### src/rtl/uart_sim_transmitter.sv
// 8N1 UART transmitter (LSB first, idle-high) fed from a valid/ready byte FIFO.
// Frames are sent back-to-back at CLOCK_FREQ/BAUD_RATE clocks per bit.
module uart_sim_transmitter #(
   parameter int CLOCK_FREQ = 100000000,
   parameter int BAUD_RATE  = 19200,
   parameter int FIFO_DEPTH = 16
) (
   input  logic                          clk_i,
   input  logic                          rst_i,
   input  logic [7:0]                    data_i,
   input  logic                          valid_i,
   output logic                          ready_o,
   output logic                          txd_o,
   output logic                          busy_o,
   output logic [$clog2(FIFO_DEPTH):0]   level_o
);

   localparam int DIV = CLOCK_FREQ / BAUD_RATE;
   localparam int CW  = $clog2(DIV);
   localparam int AW  = $clog2(FIFO_DEPTH);
   localparam int LW  = AW + 1;
   localparam logic [CW-1:0] CNT_LAST = CW'(DIV - 1);
   localparam logic [LW-1:0] LVL_FULL = LW'(FIFO_DEPTH);

   if (DIV < 16) begin : g_div_check
      $error("uart_sim_transmitter: CLOCK_FREQ/BAUD_RATE must be >= 16");
   end
   if (FIFO_DEPTH < 2 || (FIFO_DEPTH & (FIFO_DEPTH - 1)) != 0) begin : g_depth_check
      $error("uart_sim_transmitter: FIFO_DEPTH must be a power of two >= 2");
   end

   typedef enum logic [1:0] {S_IDLE, S_START, S_DATA, S_STOP} state_t;

   state_t          state_q;
   logic [CW-1:0]   cnt_q;
   logic [2:0]      bit_q;
   logic [7:0]      shift_q;
   logic            txd_q;
   logic [LW-1:0]   level_q, level_d;
   logic [AW-1:0]   rd_ptr_q, wr_ptr_q;
   logic [7:0]      mem_q [FIFO_DEPTH];

   logic push, pop, baud_end;

   assign baud_end = (cnt_q == CNT_LAST);
   assign push     = valid_i && ready_o;
   // The FIFO is only drained at the instant the shift register is (re)loaded.
   assign pop      = (level_q != '0) &&
                     ((state_q == S_IDLE) || (state_q == S_STOP && baud_end));

   assign ready_o = (level_q != LVL_FULL);
   assign level_o = level_q;
   assign txd_o   = txd_q;
   assign busy_o  = (state_q != S_IDLE) || (level_q != '0);

   always_comb begin
      level_d = level_q;
      if (push && !pop) begin
         level_d = level_q + 1'b1;
      end else if (pop && !push) begin
         level_d = level_q - 1'b1;
      end
   end

   always_ff @(posedge clk_i) begin
      if (push) begin
         mem_q[wr_ptr_q] <= data_i;
      end
   end

   always_ff @(posedge clk_i) begin
      if (rst_i) begin
         wr_ptr_q <= '0;
         rd_ptr_q <= '0;
         level_q  <= '0;
      end else begin
         if (push) wr_ptr_q <= wr_ptr_q + 1'b1;
         if (pop)  rd_ptr_q <= rd_ptr_q + 1'b1;
         level_q <= level_d;
      end
   end

   always_ff @(posedge clk_i) begin
      if (rst_i) begin
         state_q <= S_IDLE;
         cnt_q   <= '0;
         bit_q   <= '0;
         shift_q <= '0;
         txd_q   <= 1'b1;
      end else begin
         case (state_q)
            S_IDLE: begin
               txd_q <= 1'b1;
               if (pop) begin
                  shift_q <= mem_q[rd_ptr_q];
                  cnt_q   <= '0;
                  txd_q   <= 1'b0;
                  state_q <= S_START;
               end
            end
            S_START: begin
               if (baud_end) begin
                  cnt_q   <= '0;
                  bit_q   <= '0;
                  txd_q   <= shift_q[0];
                  state_q <= S_DATA;
               end else begin
                  cnt_q <= cnt_q + 1'b1;
               end
            end
            S_DATA: begin
               if (baud_end) begin
                  cnt_q <= '0;
                  if (bit_q == 3'd7) begin
                     txd_q   <= 1'b1;
                     state_q <= S_STOP;
                  end else begin
                     bit_q <= bit_q + 3'd1;
                     txd_q <= shift_q[bit_q + 3'd1];
                  end
               end else begin
                  cnt_q <= cnt_q + 1'b1;
               end
            end
            S_STOP: begin
               if (baud_end) begin
                  cnt_q <= '0;
                  if (pop) begin
                     shift_q <= mem_q[rd_ptr_q];
                     txd_q   <= 1'b0;
                     state_q <= S_START;
                  end else begin
                     txd_q   <= 1'b1;
                     state_q <= S_IDLE;
                  end
               end else begin
                  cnt_q <= cnt_q + 1'b1;
               end
            end
            default: begin
               txd_q   <= 1'b1;
               state_q <= S_IDLE;
            end
         endcase
      end
   end

endmodule

### config.mk
export PLATFORM = ihp-sg13g2
export DESIGN_NAME = uart_sim_transmitter
export DESIGN_NICKNAME = d
export VERILOG_FILES = /design/src/rtl/uart_sim_transmitter.sv
export SDC_FILE = /design/constraint.sdc
export NUM_CORES = 1
export LEC_CHECK = 0
export BUFFER_PORTS_ARGS = -buffer_cell sg13g2_buf_2
export CAP_MARGIN = 10
export CORE_ASPECT_RATIO = 0.8
export CORE_MARGIN = 25
export CORE_UTILIZATION = 55
export DETAILED_ROUTE_END_ITERATION = 7
export GPL_ROUTABILITY_DRIVEN = 0
export PLACE_DENSITY = 0.73
export SLEW_MARGIN = 25
export SYNTH_ARGS = -nofsm -noshare
export SYNTH_HDL_FRONTEND = slang
export SYNTH_SLANG_ARGS = --single-unit
### constraint.sdc
create_clock -name clk_i -period 3.15 [get_ports clk_i]
set_clock_uncertainty 0.1 [all_clocks]
set_input_delay 0.1575 -clock clk_i [delete_from_list [all_inputs] [get_ports clk_i]]
set_output_delay 0.1575 -clock clk_i [all_outputs]
set_load 0.01 [all_outputs]
==> results.py, run 1 <==
metrics = {
    "outcome": {
        "status": "finished, violations left",
        "violations": "max-fanout violations",
    },
    "job": {
        "drv_cap": 0,
    },
    "min_path": {
        "hold_path_startpoint": "data_i[0]",
        "hold_class": "input port to flip-flop",
    },
    "critical_path": {
        "r2r_start": "level_o[2]",
        "endpoint": "mem_q[7][7]",
        "start_kind": "flip-flop",
        "critPathMaxFanout": 8,
        "worstRegToRegCells": 6,
        "end_kind": "flip-flop",
        "required_ns": 3.30,
        "cp.arrival_ns": 1.99,
        "regToRegSetupSlack_ns": 1.31,
        "crit_type": "flip-flop to flip-flop",
        "crit_path_start": "level_o[2]",
        "r2r-end": "mem_q[7][7]",
    },
    "power": {
        "pwr_density_cell_nw_per_um2": 361,
        "ir_drop_v": 0.00551,
        "power_w": 0.00658,
        "leakagePower_nw": 705,
    },
    "route": {
        "drt-total-wl_um": 26300,
        "viasPerCell": 6.09,
        "first_pass_iters": 4,
        "ant_nets": 0,
        "dr_total_vias": 5609,
        "drtIter0Drc": 289,
        "post-route-drc-count": 0,
        "wl_per_cell_um": 28.5,
    },
    "global_route": {
        "grt.total_usage": 0.0753,
        "grt_pass1_vias": 5953,
        "grt_pass1_wl_um": 41200,
        "antenna_found_initial": 0,
        "grt_start_max_net_pins": 17,
        "grt_overflow": 0,
    },
    "timing": {
        "drv_fanout": 1,
        "drv_slew": 0,
        "rsz0062_at_grt": "no",
        "max_freq_mhz": 542,
        "relSlewSlack": 0.735,
        "tightest_slew_ns": 0.664,
        "finalCritPeriodShare": 0.585,
        "finalSetupTns_ns": 0,
        "fin_crit_ns": 1.84,
        "setup_viol": 0,
        "finalHoldViolCount": 0,
    },
    "synthesis": {
        "synth_comb_area_leader": "multiplexers",
        "synth_xor_area_frac": 0.00658,
        "yosysSeqAreaShare": 0.545,
        "ys_seq_elements": 172,
        "yosys_warnings": 1,
        "synth-compound-area-share": 0.0487,
        "synth_area_um2": 15500,
        "netlist_instances": 684,
        "yosysUniqueCellTypes": 33,
        "syn-mean-instance-area_um2": 22.6,
        "synthMuxAreaShare": 0.246,
        "synth_simple_gate_area_frac": 0.102,
    },
    "floorplanning": {
        "initial_utilization": 0.561,
        "nWellTaps": 0,
        "die_y_um": 200,
        "rows": 39,
        "die_area_um2": 47500,
        "ioPinCount": 19,
        "core_area_um2": 27500,
        "fp.dieW_um": 237,
    },
    "finish": {
        "multi_input_area_um2": 6230,
        "drive_gt1_frac": 0.0771,
        "fillers": 1230,
        "layout_common_cells": "172 x dfrbpq_1, 172 x tiehi, 138 x mux2_1",
        "diodes": 0,
        "area_delta_synth_final_pct": 17.8,
        "seq_area_um2": 8430,
        "final_nets": 922,
    },
    "cts": {
        "clock-root-buffer": "buf_8",
        "clockBufferDepth": 3,
        "clk_latency_ns": 0.37,
        "htree_levels": 5,
        "post_cts_resized": 0,
        "cts_made_buffers": 49,
        "cts_sinks": 172,
        "path_clk_slew_ns": 0.03,
        "cts_tree": "done",
    },
    "placement": {
        "hpwl_um": 19100,
        "io_buffers": 18,
    },
}
==> where the power goes <==
part | switching, W | total (W) | internal (W)
Clock | 0.000722 | 0.00224 | 0.00152
Combinational | 0.000467 | 0.000925 | 0.000457
Sequential | 0.000114 | 0.00341 | 0.00330
==> flip-flops by register name, indices dropped and copies added, names as in the netlist, named ones only <==
signal	count
bit_q	3
cnt_q	13
level_o	5
mem_q	128
rd_ptr_q	4
shift_q	8
state_q	2
txd_o	1
wr_ptr_q	4
==> synthesized netlist by cell type <==
library cell / count / area share
and3_1: 4 / 0.0033
a22oi_1: 10 / 0.0070
and2_1: 10 / 0.0059
or2_1: 2 / 0.0012
nor3_1: 4 / 0.0023
nor4_1: 4 / 0.0028
nor4_2: 1 / 0.0014
nand2b_1: 6 / 0.0035
mux4_1: 34 / 0.084
a21o_1: 4 / 0.0033
xnor2_1: 4 / 0.0038
xor2_1: 3 / 0.0028
o21ai_1: 22 / 0.013
nor2b_1: 23 / 0.014
mux2_1: 138 / 0.16
buf_8: 3 / 0.0046
and4_1: 5 / 0.0047
nor3_2: 1 / 0.0011
nor2_1: 29 / 0.014
buf_1: 32 / 0.015
buf_2: 17 / 0.010
nand2_1: 30 / 0.014
nand3b_1: 5 / 0.0041
or3_1: 3 / 0.0025
a21oi_2: 2 / 0.0019
a21oi_1: 37 / 0.022
a221oi_1: 2 / 0.0019
inv_1: 11 / 0.0039
nand4_1: 6 / 0.0042
dfrbpq_1: 172 / 0.55
buf_4: 19 / 0.018
nand3_1: 40 / 0.023
tiehi: 1 / 0.00047
==> critical path: stages (launching register included) <==
cell      delay (ns)
dfrbpq_1        0.26
nor4_2          0.11
a21oi_2         0.15
buf_1           0.19
nand3_1         0.16
nor2_1          0.48
mux2_1          0.27
==> timing repair <==
item | 4_1_cts | 5_1_grt
setup buffers | 0 | 0
hold buffers | 9 | 0
hold endpoints to repair | 20 | 0
==> area by class of cell <==
class	instances	share of cell area
Sequential cell	172	0.463
Multi-Input combinational cell	429	0.342
Clock buffer	49	0.0827
Tie cell	172	0.0686
Timing Repair Buffer	76	0.0366
Clock inverter	12	0.00359
Inverter	11	0.00329
==> metal layers <==
metal / up-vias / track usage / wire length (um)
Metal1: 2911 / - / -
Metal2: 2621 / 0.179 / 13800
Metal3: 77 / 0.127 / 12000
Metal4: 0 / 0 / 463
Metal5: - / 0 / 0
==> logic make-up after synthesis <==
logic type | count (synthesis)
and+or+nand+nor | 173
muxes | 172
DFF | 172
buffers and inverters | 82
AOI/OAI and AO/OA | 77
xor gates and xnor gates | 7
other | 1
==> per-stage QoR <==
stage | area, um^2 | utilization | hold slack, ns | cells | worst slack, ns
finish | 18200 | 0.661 | 0.0735 | 921 | 1.31
global route | 18200 | 0.661 | 0.0612 | 921 | 1.22
CTS | 18200 | 0.661 | 0.0510 | 921 | 1.33
detailed placement | 16500 | 0.599 | 0.201 | 851 | 1.35
global placement | 16500 | 0.599 | 0.200 | 851 | 1.44
floorplan | 16700 | - | 0.183 | 855 | 1.85
==> how the worst min path moves through the flow <==
| stage | endpoint | depth (start not counted) | slack, ns |
|---|---|---|---|
| after floorplan | shift_q[0] | 2 | 0.18 |
| after global placement | shift_q[7] | 2 | 0.20 |
| after detailed placement | shift_q[7] | 2 | 0.20 |
| after CTS | mem_q[3][0] | 3 | 0.05 |
| after global routing | mem_q[3][0] | 3 | 0.06 |
| final | mem_q[3][0] | 3 | 0.07 |
No activity file was read; power rests on OpenSTA's default activity.
==> run 2: changes to the inputs <==
--- a/config.mk
+++ b/config.mk
@@ -12,7 +12,7 @@
 export CORE_UTILIZATION = 55
 export DETAILED_ROUTE_END_ITERATION = 7
 export GPL_ROUTABILITY_DRIVEN = 0
-export PLACE_DENSITY = 0.73
+export PLACE_DENSITY = 0.76
 export SLEW_MARGIN = 25
 export SYNTH_ARGS = -nofsm -noshare
 export SYNTH_HDL_FRONTEND = slang
==> constraint.sdc (replaced) <==
create_clock -name clk_i -period 1.55 [get_ports clk_i]
set_clock_uncertainty 0.1 [all_clocks]
set_input_delay 0.0775 -clock clk_i [delete_from_list [all_inputs] [get_ports clk_i]]
set_output_delay 0.0775 -clock clk_i [all_outputs]
set_load 0.01 [all_outputs]
==> run 2 against run 1 <==
Against the previous run:
- the flow still finishes with violations (max-fanout violations)
- cell count up 3.4%
- setup slack worse by 1.2 ns
- core utilization up 1.6 points
- total power up 110%
- clock power rose by 100%
- cell area is 2.4% higher
- non-clock buffer count rose by 31
- via count increased by 1.8%
- fmax is 26% higher
- combinational power up 120%
- sequential share of layout area shrank 1.1 points
- critical path type unchanged
- largest cell class unchanged
- largest power group unchanged
==> results.py, run 2 (synthesis gave the netlist of run 1 again) <==
metrics = {
    "outcome": {
        "status": "finished, violations left",
        "violations": "max-fanout violations",
    },
    "timing": {
        "setup_viol": 0,
        "finalHoldViolCount": 0,
        "timing.hold.ws_ns": 0.152,
        "finalSetupTns_ns": 0,
        "drv_fanout": 1,
        "relSlewSlack": 0.866,
        "tightest_slew_ns": 0.336,
        "fin_crit_ns": 1.46,
        "finalCritPeriodShare": 0.941,
        "rsz0062_at_grt": "no",
        "max_freq_mhz": 686,
        "drv_slew": 0,
    },
    "route": {
        "dr_total_vias": 5712,
        "drtIter0Drc": 300,
        "wl_per_cell_um": 28.0,
        "ant_nets": 0,
        "first_pass_iters": 4,
        "viasPerCell": 6.00,
        "drt-total-wl_um": 26700,
        "post-route-drc-count": 0,
    },
    "floorplanning": {
        "fp.dieW_um": 237,
        "rows": 39,
        "initial_utilization": 0.561,
        "nWellTaps": 0,
        "die_y_um": 200,
        "core_area_um2": 27500,
        "ioPinCount": 19,
        "die_area_um2": 47500,
    },
    "global_route": {
        "grt.total_usage": 0.0773,
        "grt_pass1_wl_um": 42300,
        "antenna_found_initial": 0,
        "grt_overflow": 0,
        "grt_start_max_net_pins": 17,
        "grt_pass1_vias": 6127,
    },
    "finish": {
        "layout_common_cells": "172 x tiehi, 169 x dfrbpq_1, 138 x mux2_1",
        "largestRegisters": "mem_q: 128 flops, cnt_q: 13 flops, shift_q: 8 flops",
        "final_common_cell": "tiehi",
        "area_delta_synth_final_pct": 20.6,
        "diodes": 0,
        "largest_register_ffs": 128,
        "final_nets": 953,
        "drive_gt1_frac": 0.109,
        "top_register": "mem_q",
    },
    "power": {
        "pwr_density_cell_nw_per_um2": 726,
        "sw_frac_of_total": 0.198,
        "internal_power_w": 0.0108,
        "power.share.clock": 0.335,
        "ir_drop_v": 0.00950,
        "power_w": 0.0135,
        "leakagePower_nw": 692,
        "p_comb_frac": 0.152,
        "switchingPower_w": 0.00268,
        "p_seq_frac": 0.513,
    },
    "critical_path": {
        "end_kind": "flip-flop",
        "worstRegToRegCells": 7,
        "endpoint": "mem_q[15][7]",
        "cp.arrival_ns": 1.60,
        "r2r_start": "level_o[0]",
        "start_kind": "flip-flop",
        "r2r-end": "mem_q[15][7]",
        "critPathMaxFanout": 8,
        "crit_path_start": "level_o[0]",
        "regToRegSetupSlack_ns": 0.09,
        "required_ns": 1.70,
        "crit_type": "flip-flop to flip-flop",
    },
    "cts": {
        "cts_made_buffers": 49,
        "htree_levels": 5,
        "clk_latency_ns": 0.37,
        "clockBufferDepth": 3,
        "clock-root-buffer": "buf_8",
        "path_clk_slew_ns": 0.03,
        "cts_sinks": 172,
        "cts_tree": "done",
    },
    "placement": {
        "hpwl_um": 19300,
        "io_buffers": 18,
    },
    "job": {
        "drv_cap": 0,
    },
    "min_path": {
        "hold_class": "input port to flip-flop",
    },
}
## run 2: worst min path at each step
stage          slack (ns)   from  endpoint  cells after the start
2_1_floorplan        0.15  txd_o     txd_o                      0
3_3_place_gp         0.15  rst_i  cnt_q[0]                      2
3_5_place_dp         0.14  rst_i  cnt_q[0]                      2
4_1_cts              0.12  rst_i  cnt_q[0]                      3
5_1_grt              0.13  rst_i  cnt_q[0]                      3
6_report             0.15  rst_i  cnt_q[0]                      3
## run 2: cell type report
type                    instances  area, um^2
fillers                      1185        8890
clock buffers                  49        1500
inverters                      11        59.9
clock inverters                12        65.3
repair buffers                107        1100
tie cells                     172        1250
flip-flops and latches        172        8430
multi-input cells             429        6230
## run 2: per-stage QoR
stage	std cells	setup slack (ns)	area [um^2]	util
2_1_floorplan	855	0.246	16700	-
3_3_place_gp	874	0.151	16800	0.611
3_5_place_dp	874	0.0638	16800	0.611
4_1_cts	946	0.00238	18600	0.675
5_1_grt	952	0.000294	18600	0.677
6_report	952	0.0916	18600	0.677
## run 2: layer usage
metal   vias to the layer above  GRT usage  wire, um
Metal2                     2635      0.190     14600
Metal1                     2979          -         -
Metal3                       98      0.125     11600
Metal5                        -          0         0
Metal4                        0   0.000371       508
## run 2: timing repair
item / in CTS / in global routing
pin swaps: 1 / 2
hold buffers: 10 / 0
endpoints found under the setup margin: 1 / 93
gates resized for setup: 3 / 6
setup buffers: 1 / 6
endpoints found under the hold margin: 91 / 0
## run 2: worst max-delay path, cell delays in order, from the launching register on
cell and delay [ns]:
dfrbpq_1 0.24, nor4_2 0.07, buf_1 0.08, a21oi_2 0.14
buf_1 0.15, and4_1 0.22, buf_4 0.16, mux2_1 0.18
## run 2: power groups by stage
stage	logic, W	registers [W]	clock network, W
final	0.00205	0.00694	0.00454
after global routing	0.00223	0.00698	0.00478
after CTS	0.00200	0.00694	0.00457
after detailed placement	0.00194	0.00699	0
after global placement	0.00189	0.00696	0
after floorplan	0.00153	0.00688	0
==> run 3: changes to the inputs <==
--- a/config.mk
+++ b/config.mk
@@ -12,7 +12,7 @@
 export CORE_UTILIZATION = 55
 export DETAILED_ROUTE_END_ITERATION = 7
 export GPL_ROUTABILITY_DRIVEN = 0
-export PLACE_DENSITY = 0.76
+export PLACE_DENSITY = 0.73
 export SLEW_MARGIN = 25
 export SYNTH_ARGS = -nofsm -noshare
 export SYNTH_HDL_FRONTEND = slang
==> constraint.sdc (replaced) <==
create_clock -name clk_i -period 1.84 [get_ports clk_i]
set_clock_uncertainty 0.1 [all_clocks]
set_input_delay 0.092 -clock clk_i [delete_from_list [all_inputs] [get_ports clk_i]]
set_output_delay 0.092 -clock clk_i [all_outputs]
set_load 0.01 [all_outputs]
==> run 3 against run 2 <==
Against the previous run:
- the run still ends with max-fanout violations unresolved
- total power decreased by 17%
- critical path depth is 1 lower
- sequential power is 16% lower
- non-clock buffer count is 27 lower
- via count decreased by 1.5%
- first-iteration DRC count rose by 4.3%
- wire length down 3.4%
- count of clock-buffer cells in the layout stayed put
- die area unchanged
- fmax shrank 15%
- cell count fell by 2.8%
- critical endpoint is now mem_q[8][6]
==> results.py, run 3 (synthesis gave the netlist of run 1 again) <==
metrics = {
    "outcome": {
        "status": "finished, violations left",
        "violations": "max-fanout violations",
    },
    "timing": {
        "finalSetupTns_ns": 0,
        "fin_crit_ns": 1.72,
        "relSlewSlack": 0.733,
        "finalCritPeriodShare": 0.934,
        "finalHoldViolCount": 0,
        "drv_slew": 0,
        "timing.hold.ws_ns": 0.0457,
        "rsz0062_at_grt": "no",
        "max_freq_mhz": 582,
        "tightest_slew_ns": 0.668,
        "setup_viol": 0,
        "drv_fanout": 1,
    },
    "finish": {
        "largest_register_ffs": 128,
        "multi_input_area_um2": 6230,
        "largestRegisters": "mem_q: 128 flops, cnt_q: 13 flops, shift_q: 8 flops",
        "area_delta_synth_final_pct": 18.2,
        "layout_common_cells": "172 x dfrbpq_1, 172 x tiehi, 138 x mux2_1",
        "drive_gt1_frac": 0.0843,
        "fillers": 1220,
        "final_nets": 926,
        "top_register": "mem_q",
        "diodes": 0,
        "seq_area_um2": 8430,
    },
    "route": {
        "wl_per_cell_um": 27.9,
        "post-route-drc-count": 0,
        "drtIter0Drc": 313,
        "first_pass_iters": 4,
        "drt-total-wl_um": 25800,
        "dr_total_vias": 5625,
        "ant_nets": 0,
        "viasPerCell": 6.08,
    },
    "job": {
        "drv_cap": 0,
    },
    "cts": {
        "htree_levels": 5,
        "cts_made_buffers": 49,
        "clk_latency_ns": 0.37,
        "cts_tree": "done",
        "clock-root-buffer": "buf_8",
        "clockBufferDepth": 3,
        "cts_sinks": 172,
        "post_cts_resized": 0,
        "postCtsSetupBuffers": 0,
        "path_clk_slew_ns": 0.03,
    },
    "critical_path": {
        "slowest_stage": "nor4_2",
        "critPathMaxFanout": 8,
        "end_kind": "flip-flop",
        "start_kind": "flip-flop",
        "r2r_start": "level_o[1]",
        "slowest_delay_ns": 0.30,
        "cp.arrival_ns": 1.87,
        "worstRegToRegCells": 6,
        "required_ns": 1.99,
        "crit_type": "flip-flop to flip-flop",
        "critical_path.cell_chain": "nor4_2 > a21oi_2 > buf_1 > and2_1 > nand2_1 > mux2_1",
        "regToRegSetupSlack_ns": 0.12,
        "r2r-end": "mem_q[8][6]",
    },
    "global_route": {
        "grt_start_max_net_pins": 17,
        "grt.total_usage": 0.0739,
        "grt_pass1_vias": 5896,
        "grt_overflow": 0,
        "antenna_found_initial": 0,
        "grt_pass1_wl_um": 40400,
    },
    "min_path": {
        "hold_path_startpoint": "valid_i",
        "hold_class": "input port to flip-flop",
        "hold_depth": 5,
        "whs_endpoint": "level_o[2]",
    },
    "floorplanning": {
        "ioPinCount": 19,
        "initial_utilization": 0.561,
        "die_area_um2": 47500,
        "nWellTaps": 0,
        "core_area_um2": 27500,
        "fp.dieW_um": 237,
        "rows": 39,
        "die_y_um": 200,
    },
    "placement": {
        "io_buffers": 18,
        "hpwl_um": 19400,
    },
    "power": {
        "pwr_density_cell_nw_per_um2": 617,
        "ir_drop_v": 0.0115,
        "leakagePower_nw": 703,
    },
}
## run 3: cell types whose count changed in the layout (fill, tap and decap cells not counted)
| cell | previous run | this run |
|---|---|---|
| buf_2 | 34 | 22 |
| buf_8 | 42 | 34 |
| buf_1 | 51 | 46 |
| dfrbpq_1 | 169 | 172 |
| dfrbpq_2 | 3 | 0 |
| a21o_1 | 3 | 4 |
| a21o_2 | 1 | 0 |
| and3_1 | 3 | 4 |
| and3_2 | 1 | 0 |
| buf_4 | 3 | 2 |
| dlygate4sd3_1 | 10 | 9 |
## run 3: report_power, final
part | internal (W) | switching [W]
clock | 0.00260 | 0.00122
combinational | 0.000802 | 0.000798
sequential | 0.00564 | 0.000209
## run 3: metal layers
metal	share of wire	vias to the layer above	wire length, um	track usage
Metal5	0	-	0	0
Metal4	0.024	0	607	0.000834
Metal3	0.46	107	11900	0.124
Metal2	0.51	2594	13200	0.176
Metal1	-	2924	-	-
## run 3: critical path, delay by kind of cell (launching register included)
family                 cells  cell delay (ns)
AND/OR/NAND/NOR            3             0.69
flip-flops                 1             0.23
multiplexers               1             0.24
AO/OA/AOI/OAI              1             0.19
buffers and inverters      1             0.14
## run 3: area by class of cell
class	instances	area share
inverter	11	0.00328
multi-input combinational	429	0.341
tie	172	0.0684
clock inverter	12	0.00358
timing repair buffer	80	0.0401
clock buffer	49	0.0824
sequential	172	0.461
## run 3: timing repair
item	in CTS	in global routing
hold buffers	9	0
setup endpoints to repair	0	0
hold endpoints to repair	81	0
## run 3: through the flow
stage	power, W	utilization	cell area [um^2]	setup WS (ns)	instances
2_1_floorplan	0.00708	-	16700	0.536	855
3_3_place_gp	0.00741	0.601	16500	0.292	855
3_5_place_dp	0.00747	0.601	16500	0.208	855
4_1_cts	0.0113	0.663	18300	0.149	925
5_1_grt	0.0116	0.663	18300	0.0332	925
6_report	0.0113	0.663	18300	0.121	925
## run 3: worst max path at each step
stage               start     endpoint  slack (ns)  cells past startpoint
4_1_cts        level_o[1]       busy_o        0.15                      5
6_report       level_o[1]  mem_q[8][6]        0.12                      6
2_1_floorplan    cnt_q[0]   level_o[3]        0.54                      7
5_1_grt        level_o[1]  mem_q[8][5]        0.03                      6
3_5_place_dp   level_o[1]  mem_q[8][6]        0.21                      6
3_3_place_gp   level_o[0]  mem_q[8][3]        0.29                      6
